The PDK used here is ASAP7 with modified .lib files: the timing, capacitance and power values were changed, while the .lef, .gds and wire RC files are unchanged. All results below are for the modified .lib, and differ from what the original PDK gives.

===== src/rtl/ascii_dec_to_bin.sv =====
// ASCII decimal field parser: digits -> 12-bit unsigned value, committed on a terminator.
// Optional build macro ASCII_DEC_SKIP_SPACE_EN: ignore leading spaces in a field.
module ascii_dec_to_bin #(
  parameter int         MAX_DIGITS = 4,
  parameter logic [7:0] TERMINATOR = 8'h0D
) (
  input  logic        clk,
  input  logic        rst_ni,
  input  logic [7:0]  char_in,
  input  logic        char_valid,
  output logic        char_ready,
  output logic [11:0] value,
  output logic        value_valid,
  output logic        err,
  output logic [1:0]  err_code
);

  typedef enum logic [1:0] {
    IDLE  = 2'd0,
    SCALE = 2'd1,
    ADD   = 2'd2,
    DONE  = 2'd3
  } state_t;

  localparam logic [1:0] CODE_BAD   = 2'd1;
  localparam logic [1:0] CODE_OVF   = 2'd2;
  localparam logic [1:0] CODE_EMPTY = 2'd3;

  state_t      state_reg, state_next;
  logic [15:0] acc_reg, acc_next;
  logic [2:0]  cnt_reg, cnt_next;
  logic        bad_reg, bad_next;
  logic        ovf_reg, ovf_next;
  logic [3:0]  digit_reg, digit_next;
  logic [11:0] value_reg, value_next;
  logic        value_valid_reg, value_valid_next;
  logic        err_reg, err_next;
  logic [1:0]  err_code_reg, err_code_next;

  logic        take;
  logic        is_digit;
  logic        is_term;
  logic        skip_space;
  logic        too_many;
  logic        reject_digit;
  logic [2:0]  cnt_inc;
  logic [15:0] sum;

  assign take     = char_valid && (state_reg == IDLE);
  assign is_digit = (char_in >= 8'h30) && (char_in <= 8'h39);
  assign is_term  = (char_in == TERMINATOR);
  assign cnt_inc  = (cnt_reg == 3'd7) ? 3'd7 : cnt_reg + 3'd1;
  assign too_many = (int'(cnt_reg) + 1) > MAX_DIGITS;
  assign sum      = acc_reg + {12'd0, digit_reg};

  // A digit that cannot extend the field is still consumed, only flagged.
  assign reject_digit = bad_reg || ovf_reg || too_many;

`ifdef ASCII_DEC_SKIP_SPACE_EN
  assign skip_space = (char_in == 8'h20) && (cnt_reg == 3'd0) && !bad_reg && !ovf_reg;
`else
  assign skip_space = 1'b0;
`endif

  // State register
  always_ff @(posedge clk or negedge rst_ni) begin
    if (!rst_ni) begin
      state_reg <= IDLE;
    end else begin
      state_reg <= state_next;
    end
  end

  // Next-state logic
  always_comb begin
    state_next = state_reg;
    case (state_reg)
      IDLE: begin
        if (take) begin
          if (is_digit) begin
            if (!reject_digit) state_next = SCALE;
          end else if (is_term) begin
            state_next = DONE;
          end
        end
      end
      SCALE:   state_next = ADD;
      ADD:     state_next = IDLE;
      DONE:    state_next = IDLE;
      default: state_next = IDLE;
    endcase
  end

  // Output and datapath next-value logic
  always_comb begin
    acc_next         = acc_reg;
    cnt_next         = cnt_reg;
    bad_next         = bad_reg;
    ovf_next         = ovf_reg;
    digit_next       = digit_reg;
    value_next       = value_reg;
    value_valid_next = 1'b0;
    err_next         = 1'b0;
    err_code_next    = 2'd0;
    case (state_reg)
      IDLE: begin
        if (take) begin
          if (is_digit) begin
            cnt_next = cnt_inc;
            if (reject_digit) begin
              if (!bad_reg) ovf_next = 1'b1;
            end else begin
              digit_next = char_in[3:0];
            end
          end else if (is_term) begin
            // field ends; evaluated in DONE
          end else if (!skip_space) begin
            bad_next = 1'b1;
          end
        end
      end
      SCALE: begin
        acc_next = (acc_reg << 3) + (acc_reg << 1);
      end
      ADD: begin
        acc_next = sum;
        if (sum > 16'd4095) ovf_next = 1'b1;
      end
      DONE: begin
        if (bad_reg) begin
          err_next      = 1'b1;
          err_code_next = CODE_BAD;
        end else if (ovf_reg) begin
          err_next      = 1'b1;
          err_code_next = CODE_OVF;
        end else if (cnt_reg == 3'd0) begin
          err_next      = 1'b1;
          err_code_next = CODE_EMPTY;
        end else begin
          value_next       = acc_reg[11:0];
          value_valid_next = 1'b1;
        end
        acc_next = 16'd0;
        cnt_next = 3'd0;
        bad_next = 1'b0;
        ovf_next = 1'b0;
      end
      default: begin
        acc_next = 16'd0;
        cnt_next = 3'd0;
        bad_next = 1'b0;
        ovf_next = 1'b0;
      end
    endcase
  end

  // Datapath registers
  always_ff @(posedge clk or negedge rst_ni) begin
    if (!rst_ni) begin
      acc_reg         <= 16'd0;
      cnt_reg         <= 3'd0;
      bad_reg         <= 1'b0;
      ovf_reg         <= 1'b0;
      digit_reg       <= 4'd0;
      value_reg       <= 12'd0;
      value_valid_reg <= 1'b0;
      err_reg         <= 1'b0;
      err_code_reg    <= 2'd0;
    end else begin
      acc_reg         <= acc_next;
      cnt_reg         <= cnt_next;
      bad_reg         <= bad_next;
      ovf_reg         <= ovf_next;
      digit_reg       <= digit_next;
      value_reg       <= value_next;
      value_valid_reg <= value_valid_next;
      err_reg         <= err_next;
      err_code_reg    <= err_code_next;
    end
  end

  assign char_ready  = (state_reg == IDLE);
  assign value       = value_reg;
  assign value_valid = value_valid_reg;
  assign err         = err_reg;
  assign err_code    = err_code_reg;

endmodule


===== config.mk =====
export PLATFORM = asap7
export DESIGN_NAME = ascii_dec_to_bin
export DESIGN_NICKNAME = d
export VERILOG_FILES = /design/src/rtl/ascii_dec_to_bin.sv
export SDC_FILE = /design/constraint.sdc
export NUM_CORES = 1
export LEC_CHECK = 0
export BC_NLDM_LIB_FILES = /design/modified/asap7sc7p5t_AO_RVT_FF_nldm_211120.lib /design/modified/asap7sc7p5t_INVBUF_RVT_FF_nldm_220122.lib /design/modified/asap7sc7p5t_OA_RVT_FF_nldm_211120.lib /design/modified/asap7sc7p5t_SIMPLE_RVT_FF_nldm_211120.lib /design/modified/asap7sc7p5t_SEQ_RVT_FF_nldm_220123.lib
export BUFFER_PORTS_ARGS = -buffer_cell BUFx2_ASAP7_75t_R
export CAP_MARGIN = 20
export CORE_MARGIN = 1.2
export CORE_UTILIZATION = 55
export CORNER = BC
export DETAILED_ROUTE_END_ITERATION = 8
export HOLD_SLACK_MARGIN = 6.0
export PLACE_DENSITY_LB_ADDON = 0.3
export SYNTH_ARGS = -nofsm -noshare
export SYNTH_HDL_FRONTEND = slang
export SYNTH_SLANG_ARGS = --single-unit

===== constraint.sdc =====
# times in ps, capacitances in fF
create_clock -name clk -period 240 [get_ports clk]
set_input_delay 48 -clock clk [delete_from_list [all_inputs] [get_ports clk]]
set_output_delay 48 -clock clk [all_outputs]
set_load 2 [all_outputs]

===== asap7_excerpts/config.mk =====
# Some lines of asap7/config.mk
# A value set with ?= is a default, which the design's own settings replace.
export DONT_USE_CELLS          = *x1p*_ASAP7* *xp*_ASAP7*
export DONT_USE_CELLS          += SDF* ICG*
export IO_PLACER_H             ?= M4
export IO_PLACER_V             ?= M5
export PLACE_DENSITY ?= 0.60
export MIN_ROUTING_LAYER       ?= M2
export MIN_CLK_ROUTING_LAYER   ?= M4
export MAX_ROUTING_LAYER       ?= M7

===== asap7_excerpts/tech.lef =====
# Some lines of asap7/lef/asap7_tech_1x_201209.lef
LAYER M1
  TYPE ROUTING ;
  DIRECTION VERTICAL ;
  PITCH 0.036 ;
  WIDTH 0.018 ;
END M1
LAYER M2
  TYPE ROUTING ;
  DIRECTION HORIZONTAL ;
  WIDTH 0.018 ;
  PITCH 0.045 0.036 ;
END M2
LAYER M3
  TYPE ROUTING ;
  DIRECTION VERTICAL ;
  PITCH 0.036 ;
  WIDTH 0.018 ;
END M3
LAYER M4
  TYPE ROUTING ;
  DIRECTION HORIZONTAL ;
  PITCH 0.048 ;
  WIDTH 0.024 ;
END M4
LAYER M5
  TYPE ROUTING ;
  DIRECTION VERTICAL ;
  PITCH 0.048 ;
  WIDTH 0.024 ;
END M5
LAYER M6
  TYPE ROUTING ;
  DIRECTION HORIZONTAL ;
  PITCH 0.064 ;
  WIDTH 0.032 ;
END M6
LAYER M7
  TYPE ROUTING ;
  DIRECTION VERTICAL ;
  PITCH 0.064 ;
  WIDTH 0.032 ;
  TYPE ROUTING ;
  DIRECTION VERTICAL ;
END M7
# Some lines of asap7/lef/asap7sc7p5t_28_R_1x_220121a.lef
SITE asap7sc7p5t
  CLASS CORE ;
  SIZE 0.054 BY 0.270 ;
END asap7sc7p5t

===== asap7_excerpts/setRC.tcl =====
# Some lines of asap7/setRC.tcl
# Resistance in kohm and capacitance in fF, per um of wire. Final timing uses extracted values instead.
set_layer_rc -layer M2 -resistance 4.62311E-02 -capacitance 1.84542E-01
set_layer_rc -layer M3 -resistance 3.63251E-02 -capacitance 1.53955E-01
set_layer_rc -layer M4 -resistance 2.03083E-02 -capacitance 1.89434E-01
set_layer_rc -layer M5 -resistance 1.93005E-02 -capacitance 1.71593E-01
set_layer_rc -layer M6 -resistance 1.18619E-02 -capacitance 1.76146E-01
set_layer_rc -layer M7 -resistance 1.25311E-02 -capacitance 1.47030E-01
set_wire_rc -signal -resistance 3.23151E-02 -capacitance 1.73323E-01
set_wire_rc -clock -resistance 5.13971E-02 -capacitance 1.44549E-01

===== asap7_excerpts/modified/cells.lib =====
/* modified .lib (not the original values) */
/* Excerpt of the modified library that the flow read. It holds, for a selection of cell families,
   the type with the most instances after synthesis of the first run. Some cells of the worst setup
   path after layout of the first run are included. Some of that path's arcs have their delay table,
   with only the index points near the path's slews and loads. Of an arc's conditions, only those
   that set its delay on the path are kept. The other tables are samples, cut to their first index
   points. Units and nominal conditions, the same in each file, are given once. Everything else is
   left out. */
/* /design/modified/asap7sc7p5t_AO_RVT_FF_nldm_211120.lib (modified) */
library (asap7sc7p5t_AO_RVT_FF_nldm_211120) {
  delay_model : table_lookup;
  capacitive_load_unit (1,ff);
  leakage_power_unit : "1pW";
  time_unit : "1ps";
  voltage_unit : "1V";
  input_threshold_pct_fall : 50;
  input_threshold_pct_rise : 50;
  nom_voltage : 0.77;
  output_threshold_pct_fall : 50;
  output_threshold_pct_rise : 50;
  slew_lower_threshold_pct_fall : 10;
  slew_lower_threshold_pct_rise : 10;
  slew_upper_threshold_pct_fall : 90;
  slew_upper_threshold_pct_rise : 90;
  lu_table_template (delay_template_7x7_x1) {
    variable_1 : input_net_transition;
    variable_2 : total_output_net_capacitance;
  }
  cell (AO21x1_ASAP7_75t_R) {
    area : 0.08748;
    leakage_power () {
      value : 77.0942;
    }
    pin (Y) {
      direction : output;
      function : "(A1 * A2) + (B)";
    }
    pin (A1) {
      direction : input;
      capacitance : 0.719209;
    }
    pin (A2) {
      direction : input;
      capacitance : 0.735641;
    }
    pin (B) {
      direction : input;
      capacitance : 0.735977;
    }
  }
  cell (AO221x1_ASAP7_75t_R) {
    area : 0.1458;
    pin (Y) {
      direction : output;
      function : "(A1 * A2) + (B1 * B2) + (C)";
      timing () {
        related_pin : "B2";
        timing_sense : positive_unate;
        timing_type : combinational;
        when : "(A1 * !A2 * B1 * !C)";
        cell_fall (delay_template_7x7_x1) {
          index_1 ("10, 20");
          index_2 ("0.72, 1.44");
          values ( \
            "12.2735, 13.7921", \
            "14.0107, 15.521" \
          );
        }
      }
    }
    pin (A1) {
      direction : input;
      capacitance : 0.608302;
    }
    pin (A2) {
      direction : input;
      capacitance : 0.568646;
    }
    pin (B1) {
      direction : input;
      capacitance : 0.661705;
    }
    pin (B2) {
      direction : input;
      capacitance : 0.6236;
    }
    pin (C) {
      direction : input;
      capacitance : 0.619918;
    }
  }
}
/* /design/modified/asap7sc7p5t_INVBUF_RVT_FF_nldm_220122.lib (modified) */
library (asap7sc7p5t_INVBUF_RVT_FF_nldm_211120) {
  lu_table_template (delay_template_7x7_x1) {
    variable_1 : input_net_transition;
    variable_2 : total_output_net_capacitance;
  }
  cell (BUFx2_ASAP7_75t_R) {
    area : 0.0729;
    leakage_power () {
      value : 46.9684;
    }
    pin (Y) {
      direction : output;
      function : "A";
      timing () {
        related_pin : "A";
        timing_sense : positive_unate;
        timing_type : combinational;
        cell_rise (delay_template_7x7_x1) {
          index_1 ("5, 10, 20");
          index_2 ("1.44, 2.88, 5.76");
          values ( \
            "13.988, 16.5089, 20.9791", \
            "15.6688, 18.1833, 22.6562", \
            "18.6474, 21.1462, 25.6078" \
          );
        }
      }
    }
    pin (A) {
      direction : input;
      capacitance : 0.628976;
    }
  }
  cell (INVx1_ASAP7_75t_R) {
    area : 0.04374;
    leakage_power () {
      value : 19.5697;
    }
    pin (Y) {
      direction : output;
      function : "!A";
      timing () {
        related_pin : "A";
        timing_sense : negative_unate;
        timing_type : combinational;
        cell_fall (delay_template_7x7_x1) {
          index_1 ("20, 40, 80");
          index_2 ("1.44, 2.88");
          values ( \
            "7.21374, 10.1948", \
            "9.24186, 13.273", \
            "11.7327, 17.0549" \
          );
        }
      }
    }
    pin (A) {
      direction : input;
      capacitance : 0.806785;
    }
  }
}
/* /design/modified/asap7sc7p5t_OA_RVT_FF_nldm_211120.lib (modified) */
library (asap7sc7p5t_OA_RVT_FF_nldm_211120) {
  lu_table_template (delay_template_7x7_x1) {
    variable_1 : input_net_transition;
    variable_2 : total_output_net_capacitance;
  }
  power_lut_template (power_template_7x7_x1) {
    variable_1 : input_transition_time;
    variable_2 : total_output_net_capacitance;
  }
  cell (OA211x2_ASAP7_75t_R) {
    area : 0.11664;
    pin (Y) {
      direction : output;
      function : "(A1 * B * C) + (A2 * B * C)";
      timing () {
        related_pin : "B";
        timing_sense : positive_unate;
        timing_type : combinational;
        when : "(A1 * A2 * C)";
        cell_fall (delay_template_7x7_x1) {
          index_1 ("5, 10");
          index_2 ("1.44, 2.88");
          values ( \
            "27.1052, 30.1568", \
            "28.7838, 31.8319" \
          );
        }
      }
    }
    pin (A1) {
      direction : input;
      capacitance : 0.595283;
    }
    pin (A2) {
      direction : input;
      capacitance : 0.627461;
    }
    pin (B) {
      direction : input;
      capacitance : 0.480719;
    }
    pin (C) {
      direction : input;
      capacitance : 0.491987;
    }
  }
  cell (OA21x2_ASAP7_75t_R) {
    area : 0.10206;
    leakage_power () {
      value : 55.6447;
    }
    pin (Y) {
      direction : output;
      function : "(A1 * B) + (A2 * B)";
      internal_power () {
        related_pin : "B";
        when : "(!A1 * A2)";
        rise_power (power_template_7x7_x1) {
          index_1 ("5, 10");
          index_2 ("1.44, 2.88");
          values ( \
            "0.203412, 0.212825", \
            "0.197885, 0.206673" \
          );
        }
      }
    }
    pin (A1) {
      direction : input;
      capacitance : 0.680193;
    }
    pin (A2) {
      direction : input;
      capacitance : 0.713339;
    }
    pin (B) {
      direction : input;
      capacitance : 0.699953;
    }
  }
}
/* /design/modified/asap7sc7p5t_SIMPLE_RVT_FF_nldm_211120.lib (modified) */
library (asap7sc7p5t_SIMPLE_RVT_FF_nldm_250407) {
  lu_table_template (delay_template_7x7) {
    variable_1 : input_net_transition;
    variable_2 : total_output_net_capacitance;
  }
  power_lut_template (power_template_7x7) {
    variable_1 : input_transition_time;
    variable_2 : total_output_net_capacitance;
  }
  cell (AND3x1_ASAP7_75t_R) {
    area : 0.08748;
    cell_leakage_power : 30.3067;
    leakage_power () {
      value : 30.3067;
    }
    pin (Y) {
      direction : output;
      function : "(A * B * C)";
      timing () {
        related_pin : "A";
        timing_sense : positive_unate;
        timing_type : combinational;
        cell_rise (delay_template_7x7) {
          index_1 ("5, 10");
          index_2 ("0.72, 1.44, 2.88");
          values ( \
            "11.8655, 13.7939, 17.0868", \
            "12.8114, 14.7291, 18.0169" \
          );
        }
      }
    }
    pin (A) {
      direction : input;
      capacitance : 0.574923;
    }
    pin (B) {
      direction : input;
      capacitance : 0.538953;
    }
    pin (C) {
      direction : input;
      capacitance : 0.567967;
    }
  }
  cell (FAx1_ASAP7_75t_R) {
    area : 0.20412;
    pin (CON) {
      direction : output;
      function : "(!A * !B) + (!A * !CI) + (!B * !CI)";
      timing () {
        related_pin : "CI";
        timing_sense : negative_unate;
        timing_type : combinational;
        when : "(!A * B)";
        cell_rise (delay_template_7x7) {
          index_1 ("5, 10, 20");
          index_2 ("0.72, 1.44");
          values ( \
            "12.9358, 16.6627", \
            "14.3042, 18.0552", \
            "17.2626, 20.9968" \
          );
        }
      }
    }
    pin (SN) {
      direction : output;
      function : "(A * B * !CI) + (A * !B * CI) + (!A * B * CI) + (!A * !B * !CI)";
    }
    pin (A) {
      direction : input;
      capacitance : 1.71636;
    }
    pin (B) {
      direction : input;
      capacitance : 1.88326;
    }
    pin (CI) {
      direction : input;
      capacitance : 1.38708;
    }
  }
  cell (MAJx2_ASAP7_75t_R) {
    area : 0.13122;
    cell_leakage_power : 80.7536;
    leakage_power () {
      value : 80.7536;
    }
    pin (Y) {
      direction : output;
      function : "(A * B) + (A * C) + (B * C)";
    }
    pin (A) {
      direction : input;
      capacitance : 0.554475;
    }
    pin (B) {
      direction : input;
      capacitance : 1.05059;
    }
    pin (C) {
      direction : input;
      capacitance : 0.90473;
    }
  }
  cell (NAND2x1_ASAP7_75t_R) {
    area : 0.08748;
    cell_leakage_power : 48.195;
    leakage_power () {
      value : 48.195;
    }
    pin (Y) {
      direction : output;
      function : "(!A) + (!B)";
      timing () {
        related_pin : "A";
        timing_sense : negative_unate;
        timing_type : combinational;
        cell_rise (delay_template_7x7) {
          index_1 ("5, 10, 20");
          index_2 ("0.72, 1.44");
          values ( \
            "5.81621, 7.3179", \
            "7.04549, 8.55615", \
            "9.22072, 11.0182" \
          );
        }
      }
      internal_power () {
        related_pin : "B";
        rise_power (power_template_7x7) {
          index_1 ("5, 10, 20");
          index_2 ("0.72, 1.44");
          values ( \
            "0.209784, 0.229361", \
            "0.191335, 0.208321", \
            "0.184813, 0.194974" \
          );
        }
      }
    }
    pin (A) {
      direction : input;
      capacitance : 1.11135;
    }
    pin (B) {
      direction : input;
      capacitance : 1.11297;
    }
  }
  cell (NOR2x1_ASAP7_75t_R) {
    area : 0.08748;
    cell_leakage_power : 22.019;
    leakage_power () {
      value : 22.019;
    }
    pin (Y) {
      direction : output;
      function : "(!A * !B)";
      timing () {
        related_pin : "A";
        timing_sense : negative_unate;
        timing_type : combinational;
        cell_rise (delay_template_7x7) {
          index_1 ("5, 10, 20");
          index_2 ("0.72, 1.44");
          values ( \
            "7.07036, 9.03887", \
            "8.34035, 10.3717", \
            "9.97651, 12.3984" \
          );
        }
      }
    }
    pin (A) {
      direction : input;
      capacitance : 1.13302;
    }
    pin (B) {
      direction : input;
      capacitance : 1.14836;
    }
  }
  cell (OR3x1_ASAP7_75t_R) {
    area : 0.08748;
    cell_leakage_power : 63.3418;
    leakage_power () {
      value : 63.3418;
    }
    pin (Y) {
      direction : output;
      function : "(A) + (B) + (C)";
      timing () {
        related_pin : "B";
        timing_sense : positive_unate;
        timing_type : combinational;
        cell_fall (delay_template_7x7) {
          index_1 ("5, 10");
          index_2 ("0.72, 1.44, 2.88");
          values ( \
            "19.6012, 22.217, 26.5605", \
            "20.6803, 23.2893, 27.6274" \
          );
        }
      }
    }
    pin (A) {
      direction : input;
      capacitance : 0.705991;
    }
    pin (B) {
      direction : input;
      capacitance : 0.662242;
    }
    pin (C) {
      direction : input;
      capacitance : 0.697969;
    }
  }
  cell (TIEHIx1_ASAP7_75t_R) {
    area : 0.04374;
    cell_leakage_power : 0.467017;
    leakage_power () {
      value : 0.467017;
    }
    pin (H) {
      direction : output;
      function : "1";
    }
  }
  cell (XNOR2x2_ASAP7_75t_R) {
    area : 0.16038;
    cell_leakage_power : 97.25;
    leakage_power () {
      value : 97.25;
    }
    pin (Y) {
      direction : output;
      function : "(A * B) + (!A * !B)";
      timing () {
        related_pin : "A";
        timing_sense : non_unate;
        timing_type : combinational;
        cell_rise (delay_template_7x7) {
          index_1 ("5, 10");
          index_2 ("1.44, 2.88, 5.76");
          values ( \
            "14.7221, 16.3319, 19.2222", \
            "15.5424, 17.1561, 20.0434" \
          );
        }
      }
    }
    pin (A) {
      direction : input;
      capacitance : 0.876614;
    }
    pin (B) {
      direction : input;
      capacitance : 0.821615;
    }
  }
}
/* /design/modified/asap7sc7p5t_SEQ_RVT_FF_nldm_220123.lib (modified) */
library (asap7sc7p5t_SEQ_RVT_FF_nldm_220123) {
  lu_table_template (delay_template_7x7) {
    variable_1 : input_net_transition;
    variable_2 : total_output_net_capacitance;
  }
  power_lut_template (passive_power_template_7x1) {
    variable_1 : input_transition_time;
  }
  cell (DFFASRHQNx1_ASAP7_75t_R) {
    area : 0.37908;
    leakage_power () {
      value : 139.19;
    }
    pin (QN) {
      direction : output;
      function : "IQN";
      timing () {
        related_pin : "CLK";
        timing_sense : non_unate;
        timing_type : rising_edge;
        cell_fall (delay_template_7x7) {
          index_1 ("20, 40, 80");
          index_2 ("0.72, 1.44, 2.88");
          values ( \
            "34.3197, 37.6101, 42.9232", \
            "37.8058, 41.0934, 46.3988", \
            "42.4367, 45.7203, 51.0287" \
          );
        }
      }
    }
    pin (CLK) {
      direction : input;
      capacitance : 0.52831;
      internal_power () {
        when : "(!D * !RESETN * !SETN * !QN)";
        rise_power (passive_power_template_7x1) {
          index_1 ("5, 10, 20");
          values ( \
            "0.304395, 0.299991, 0.295725" \
          );
        }
      }
    }
    pin (D) {
      direction : input;
      capacitance : 0.6546;
    }
    pin (RESETN) {
      direction : input;
      capacitance : 0.843054;
    }
    pin (SETN) {
      direction : input;
      capacitance : 1.22268;
    }
    ff (IQN,IQNN) {
      clear : "!SETN";
      clocked_on : "CLK";
      next_state : "!D";
      preset : "!RESETN";
    }
  }
}

(results with the modified .lib)
# Yosys cells after proc, flatten, opt, wreduce, memory -nomap -nowiden
# Cells that the tools add are included.
# totals
elab_cells	84
out_inout_bits	17
regBits	43
in_bits	11
# op_classes
bitwise	4
muxes	32
reduce_logical	16
addsub	4
eq_ne	14
magnitude_cmp	4
# op_table
op	count
$pmux W16 S3	1
$add A16 B16 Y16	1
$add A16 B4 Y16	1
$gt A16 B12 Y1 const B	1
$mux W1	16
$mux W2	8
$reduce_and A4 Y1	3
$mux W3	3
$eq A8 B4 Y1 const B	1
$ge A8 B6 Y1 const B	1
$le A8 B6 Y1 const B	1
$ne A2 B2 Y1 const B	4
$ne A2 B1 Y1 const B	3
$pmux W2 S3	1
$pmux W3 S2	1
$reduce_and A3 Y1	2
$reduce_and A6 Y1	1
$reduce_bool A3 Y1	2
$add A3 B1 Y4 const B	1
$eq A2 B2 Y1 const B	2
$gt A4 B3 Y1 const B	1
$not A1 Y1	4
$add A3 B1 Y3 const B	1
$eq A3 B3 Y1 const B	1
11 further kinds	13

# Logic depth before layout (Yosys ltp)
# Gate-level depths: netlist of the first run.
# logic_depth
word_depth	7
depth_mapped	12
depth_no_buf	11

# Worst setup path before layout of the first run
# Ideal clock, no wire load.
# synth_path
path_kind	register -> register
from	register acc_reg[2]
to	register acc_reg[14]
setup_time_ps	4.8
period_less_slack_ps	276.6
slack_ps	-36.6
t_arrival_ps	271.7
required_ps	235.2
path_buffers	1
path_stages_with_launch	13
path_cell_list	DFFASRHQNx1 BUFx2 OR2x2 FAx1 INVx1 FAx1 INVx1 OA21x2 OA31x2 AO221x1 OA211x2 OA211x2 OR3x1
# synth_via
elab_chain_cells	2
word_cells_on_any_way	3
cone_classes	2 x add/sub; 1 x mux
# synth_lines
element	line	rtl
from (decl)	30	logic [15:0] acc_reg, acc_next;
from (signal assigned)	170	acc_reg <= acc_next;
$add A16 B4 Y16 / $add A16 B16 Y16 (equally long branches)	54, 123	
$pmux W16 S3 (*)	105	case (state_reg)
# Mark *: on every way between the ends. The rest lies on a longest branch, timed or not.
# A chain may end at the register's enable or synchronous reset.

# Worst setup path in the final report of the first run
# Ends and elaborated chain as after synthesis.

# Use of the excerpt's cells after synthesis of the first run
# synth_cells_by_type
lib_cell	count	area_um2
DFFASRHQNx1	43	16.300
INVx1	41	1.793
OA21x2	29	2.960
NAND2x1	27	2.362
AO21x1	18	1.575
BUFx2	17	1.239
OR3x1	16	1.400
XNOR2x2	13	2.085
AND3x1	12	1.050
MAJx2	10	1.312
OA211x2	6	0.700
NOR2x1	6	0.525
FAx1	4	0.816
AO221x1	3	0.437
TIEHIx1	1	0.044
types not in the excerpt (21)	79	9.579
total	325	44.177

# Worst setup path after layout of the first run, arc by arc
# Extracted parasitics: loads include the wires, and delays are computed at the effective capacitance, not at the whole load.
# layout_path_start
path_kind	register -> register
launch_clk_at_ps	47.0
# layout_path_arcs
lib_cell	arc	edge_in_out	input_wire_delay_ps	in_slew_ps	load_fF	arc_delay_ps	out_arrival_ps
DFFASRHQNx1	CLK -> QN	rise -> fall	0.0	35.9	1.48	40.5	87.5
OR2x2	B -> Y	fall -> fall	0.1	16.2	1.95	20.8	108.3
FAx1	CI -> CON	fall -> rise	0.2	9.7	1.21	16.8	125.3
INVx1	A -> Y	rise -> fall	0.1	29.6	2.53	10.7	136.2
FAx1	A -> CON	fall -> rise	0.1	13.8	1.65	20.4	156.7
INVx1	A -> Y	rise -> fall	0.1	35.5	1.60	9.2	165.9
OA21x2	B -> Y	fall -> fall	0.1	11.6	1.18	15.1	181.1
OA31x2	A2 -> Y	fall -> fall	0.1	9.2	1.50	19.0	200.2
AO221x1	B2 -> Y	fall -> fall	0.1	10.4	1.16	13.2	213.6
OA211x2	B -> Y	fall -> fall	0.1	6.6	2.47	29.6	243.3
OA211x2	A1 -> Y	fall -> fall	0.4	14.9	0.74	24.5	268.2
OR3x1	B -> Y	fall -> fall	0.1	9.9	0.79	20.9	289.1
# layout_path_end
t_arrival_ps	289.2
required_ps	284.2
slack_ps	-5.0

(results with the modified .lib)
==> run metrics, run 1 <==
status=finished, violations left; failing checks=setup timing; Netlist cell types=36; Relative slew margins=49.6%; Die ar.=129 sq um; register area share after synthesis=36.9%; global-route wire length before repair=1.35 mm; FP Rows=32; critical-path maximum fanout=2; cell area power density=27300 nW/um^2; Setup WS pre-CTS=1.96 ps; Syn Area/Cell=0.136 sq um; drt total wl=803 microns; Num CTS Buffers=5; required time worst endpoint=284 ps; crit path from=acc_reg[2]; #FFs+latches synth=43; grt total ovfl=0; Hold Path End=state_reg[0]; largest net degree at the start of global routing=44; reg-to-reg critical path startpoint=acc_reg[2]; CORE AREA=77.0 sq um; post-synthesis cell count=325; wire length per cell=1.71 microns; Initial Util=57.4%; Crit. End Element=flip-flop; share of layout cells above drive strength 1=38.2%; HP Start=char_valid; Largest register FFs=16; Period Utilization, post-route=102%; post-route ant nets=0; Area growth syn-to-layout=15.4%; final worst slack=-4.96 ps; Post-Synthesis Cell Area=44.2 sq um; Final nets=420; Synthesis Warnings=1; VDD IR-drop max=0.00661 V; H-tree levels=2; fmax=4080 MHz; synth top area cells=DFFASRHQNx1, OA21x2, NAND2x1; Hold Buf Count CTS=0; critical path class=flip-flop to flip-flop; reg-to-reg critical path endpoint=acc_reg[14]; R2R depth=11; Vias/cell=6.81; Die H=11.4 microns; Yosys top cell by area=DFFASRHQNx1; HPWL after DPL=608 microns; CTS resizes=0; Setup crit start kind=flip-flop; clock latency at the later pin of the worst-skew pair=47 ps; final setup TNS=-10.5 ps; Buffers on Ports=27; Starting DRT DRC Count=130; residual DRC count=0; clk sinks=43; RSZ-0062 raised after global routing=true; final hold vios=0; crit path DAT=289 ps; Routability Congestion=0.580; HP Class=input port to flip-flop; Most used DFF post-synth=DFFASRHQNx1; FFs w/ async S/R, synth=100%; hold depth=2; drt pass-1 iters=4; CTS tree=built; Inserted Diodes=0; fin. max-slew vios=0; Slew @ Worst Pin=161 ps; Tot GR Track Use=7.99%; R2R Setup Slk=-5 ps; number of max-cap violations=0; Ports=28; root buf cell=BUFx2; Leak=19.1 nW; Max Buffers Root-to-Sink=2; post-synth top area share=36.9%; total number of vias=3199; Die Wd=11.4 microns; postcts setup bufs=2; Reg clk slew, reported paths=36 ps; vias in the first global route=2996; Layout Skew=5.01 ps; # setup viols final=4; final worst path period need=245 ps
==> worst max-delay path by stage <==
stage / end / slack (ps) / cells after the start
2_1_floorplan: acc_reg[14] / -27 / 12
3_3_place_gp: acc_reg[10] / 6 / 10
3_5_place_dp: acc_reg[10] / 2 / 10
4_1_cts: acc_reg[10] / -1 / 10
5_1_grt: acc_reg[14] / -10 / 11
6_report: acc_reg[14] / -5 / 11
==> final cells by class <==
class / instances / area, sq um
fill: 417 / 26.0
multi-input combinational: 219 / 24.3
sequential: 43 / 16.3
timing repair buffer: 52 / 4.21
tie: 43 / 1.88
tap: 64 / 1.87
inverter: 41 / 1.79
clock buffer: 5 / 0.365
clock inverter: 3 / 0.219
==> critical path, stage by stage, from the launching register on <==
cell	delay (ps)
DFFASRHQNx1	40
OR2x2	21
FAx1	17
INVx1	11
FAx1	20
INVx1	9
OA21x2	15
OA31x2	19
AO221x1	13
OA211x2	30
OA211x2	24
OR3x1	21
==> power by group <==
part | internal [mW] | total [mW] | switching, mW | leakage [nW]
Clock | 0.0296 | 0.131 | 0.101 | 0.205
Sequential | 0.278 | 0.390 | 0.112 | 3.44
Combinational | 0.425 | 0.872 | 0.447 | 15.4
==> per-stage QoR <==
step	util (%)	instance area (sq um)	std cells	hold WS (ps)	total power, mW
floorplan	-	46.1	367	33.8	1.14
global placement	65.1	50.1	459	42.8	1.24
CTS	66.1	50.9	469	10.3	1.38
detailed placement	65.1	50.1	459	43.3	1.25
finish	66.2	51.0	470	10.8	1.39
global route	66.2	51.0	470	8.05	1.45
==> routing by layer <==
layer  global-route usage, %  wire length, microns  up-vias
M7                         0                     0        -
M6                         0                     0        0
M5                      1.35                    11        0
M4                      2.16                    89       15
M3                      17.8                   420      186
M2                      17.1                   281     1790
M1                         -                     -     1208
==> layout by cell type, fill, tap and decap left out, types with 7 or more instances in the layout <==
cell / synthesis / final
XOR2x2: 13 / 13
BUFx3: 1 / 24
DFFASRHQNx1: 43 / 43
XNOR2x2: 13 / 13
NAND2x1: 27 / 27
OR3x1: 16 / 16
OR2x2: 11 / 11
AND3x1: 12 / 12
AO32x1: 7 / 7
OA21x2: 29 / 29
MAJx2: 10 / 10
BUFx2: 17 / 32
AND2x2: 8 / 8
AO21x1: 18 / 18
INVx1: 41 / 41
TIEHIx1: 1 / 43
OAI21x1: 9 / 9
==> synth_stat cells, types with 4 or more instances <==
cell type    instances
AND2x2               8
AND3x1              12
AND4x1               5
AO21x1              18
AO22x1               4
AO32x1               7
BUFx2               17
DFFASRHQNx1         43
FAx1                 4
INVx1               41
MAJx2               10
NAND2x1             27
NOR2x1               6
OA211x2              6
OA21x2              29
OAI21x1              9
OR2x2               11
OR3x1               16
OR4x1                6
XNOR2x2             13
XOR2x2              13
==> logic make-up (layout without fill, tap and decap cells) <==
logic type / Yosys count / after routing / synth area share [%]
and+or+nand+nor: 99 / 99 / 20.9
AOI/OAI and AO/OA: 80 / 80 / 19.9
buffers and inverters: 62 / 101 / 7.92
DFF: 43 / 43 / 36.9
xor gates and xnor gates: 26 / 26 / 9.44
adders and majority gates: 14 / 14 / 4.82
other: 1 / 43 / 0.0990
Power figures use the tool's default switching activity.
==> run 2, diff against run 1 <==
Settings changed: CORE_UTILIZATION 55 to 60, PLACE_DENSITY set to 0.9, PLACE_DENSITY_LB_ADDON 0.3 to unset.
Clock period 240 ps to 310 ps, I/O delays scaled along.
(results with the modified .lib)
==> run metrics, run 2 (synthesized netlist as in run 1, its figures left out) <==
status=finished, final reports clean; M2 WL=272 microns (-3.2%); HP Class=input port to flip-flop; CP cell instances=OR2x2 > FAx1 > INVx1 > FAx1 > INVx1 > OA21x2 > OA31x2 > AO221x1 > OA211x2 > OA211x2 > OR3x1; FP Rows=31 (-3.1%); Storage cell area=16.3 sq um (unchanged); Ports=28 (unchanged); Die Wd=11.0 microns (-3.4%); required time worst endpoint=355 ps (+70 ps); Relative slew margins=49.5% (-0.11 points); Largest register FFs=16 (unchanged); final setup TNS=0 ps (+10.5 ps); number of max-cap violations=0 (unchanged); wire length per cell=1.77 microns (+3.3%); Routability Congestion=0.570 (-1.8%); Inserted Diodes=0 (unchanged); Leak=18.0 nW (-5.5%); H-tree levels=2 (unchanged); Tot GR Track Use=8.25% (+0.27 points); Setup crit start kind=flip-flop; Reg clk slew, reported paths=35 ps (about the same); routed length on M4=69 microns (-22%); Initial Util=61.9% (+4.5 points); fmax=3720 MHz (-8.9%); Crit. End Element=flip-flop; critical path class=flip-flop to flip-flop; Hold Buf Count CTS=0 (unchanged); cell area power density=21200 nW/um^2 (-22%); DR WL M3=427 microns (+1.7%); Vias/cell=6.96 (+2.2%); total number of vias=3117 (-2.6%); CTS resizes=0 (unchanged); CP delay by family, top=compound AO/OA/AOI/OAI gates; Period Utilization, post-route=86.8% (-15 points); most frequent cells in the layout=DFFASRHQNx1, TIEHIx1, INVx1, BUFx2, OA21x2; area of the multi-input gates=24.3 sq um (unchanged); clk sinks=43 (unchanged); CORE AREA=71.4 sq um (-7.2%); Num CTS Buffers=5 (unchanged); CP max stage delay=56 ps (+15 ps); crit path DAT=314 ps (+24 ps); Slew @ Worst Pin=162 ps (+0.347 ps); largest net degree at the start of global routing=44 (unchanged); Area growth syn-to-layout=11.4%; CTS tree=built; residual DRC count=0 (unchanged); Worst Path Buf+Inv=2 (unchanged); HPWL after DPL=567 microns (-6.7%); drt total wl=791 microns (-1.5%); grt total ovfl=0 (unchanged); vias in the first global route=2920 (-2.5%); Critical-path top delay cell=DFFASRHQNx1; Buffers on Ports=27 (unchanged); Setup WS pre-CTS=46.2 ps (+44.3 ps); drt pass-1 iters=4 (unchanged); Max Buffers Root-to-Sink=2 (unchanged); Die H=11.0 microns (-3.4%); final hold vios=0 (unchanged); Die ar.=121 sq um (-6.6%); share of layout cells above drive strength 1=35.0% (-3.2 points); Fillers=361 (-13%); fin. max-slew vios=0 (unchanged); final worst path period need=269 ps (+24.0 ps); postcts setup bufs=0 (-2); final hold slack=26.1 ps (+15.3 ps); global-route wire length before repair=1.35 mm (about the same); VDD IR-drop max=0.00562 V (-15%); clock latency at the later pin of the worst-skew pair=47 ps (about the same); # setup viols final=0 (-4); critical-path maximum fanout=7 (+5); Starting DRT DRC Count=93 (-28%); post-route ant nets=0 (unchanged); Final nets=400 (-4.8%); root buf cell=BUFx2; final worst slack=41.1 ps (+46.0 ps); Layout Skew=5.64 ps (+0.628 ps); RSZ-0062 raised after global routing=false
-- run 2: changes by cell type in the layout (fill, tap and decap cells not counted), sizes merged --
cell  previous run  this run
BUF             57        39
INV             44        42
-- run 2: stage by stage --
step	area (sq um)	util, %	power, mW	instances
after detailed placement	48.5	67.9	0.933	440
final	49.2	68.9	1.05	448
after global routing	49.2	68.9	1.08	448
after CTS	49.2	68.9	1.04	448
after global placement	48.5	67.9	0.919	440
after floorplan	46.0	-	0.882	367
-- run 2: layout make-up --
| type | count | share of cell area, % |
|---|---|---|
| multi-input combinational | 219 | 49.4 |
| inverter | 41 | 3.64 |
| clock buffer | 7 | 1.24 |
| clock inverter | 1 | 0.178 |
| tap | 62 | 3.67 |
| sequential | 43 | 33.1 |
| timing repair buffer | 32 | 4.89 |
| tie | 43 | 3.82 |
-- run 2: worst register-to-register path: stages, from the launching register on --
cell	delay, ps
DFFASRHQNx1	56
OR2x2	24
FAx1	15
INVx1	14
FAx1	24
INVx1	11
OA21x2	16
OA31x2	20
AO221x1	13
OA211x2	30
OA211x2	25
OR3x1	21
-- run 2: worst paths after layout --
check	slack, ps	start	endpoint	depth (start not counted)
setup / recovery	41	acc_reg[0]	acc_reg[14]	11
hold / removal	26	char_valid	state_reg[0]	2
setup reg to reg	41	acc_reg[0]	acc_reg[14]	11
hold reg to reg	43	bad_reg	err_code[1]	1
max in group asynchronous	229	rst_ni	value[3]	1
min in group asynchronous	52	rst_ni	acc_reg[14]	1
-- run 2: power by group --
part	switching (mW)	total [mW]	internal, mW
registers	0.121	0.337	0.216
logic	0.302	0.599	0.297
clock network	0.0733	0.109	0.0362
-- run 2: routing by layer --
layer  track usage, %  part of all wire (%)
M5               2.21                   2.7
M4               2.10                   8.7
M3               17.6                    54
M2               18.1                    34
M6                  0                     0
M7                  0                     0
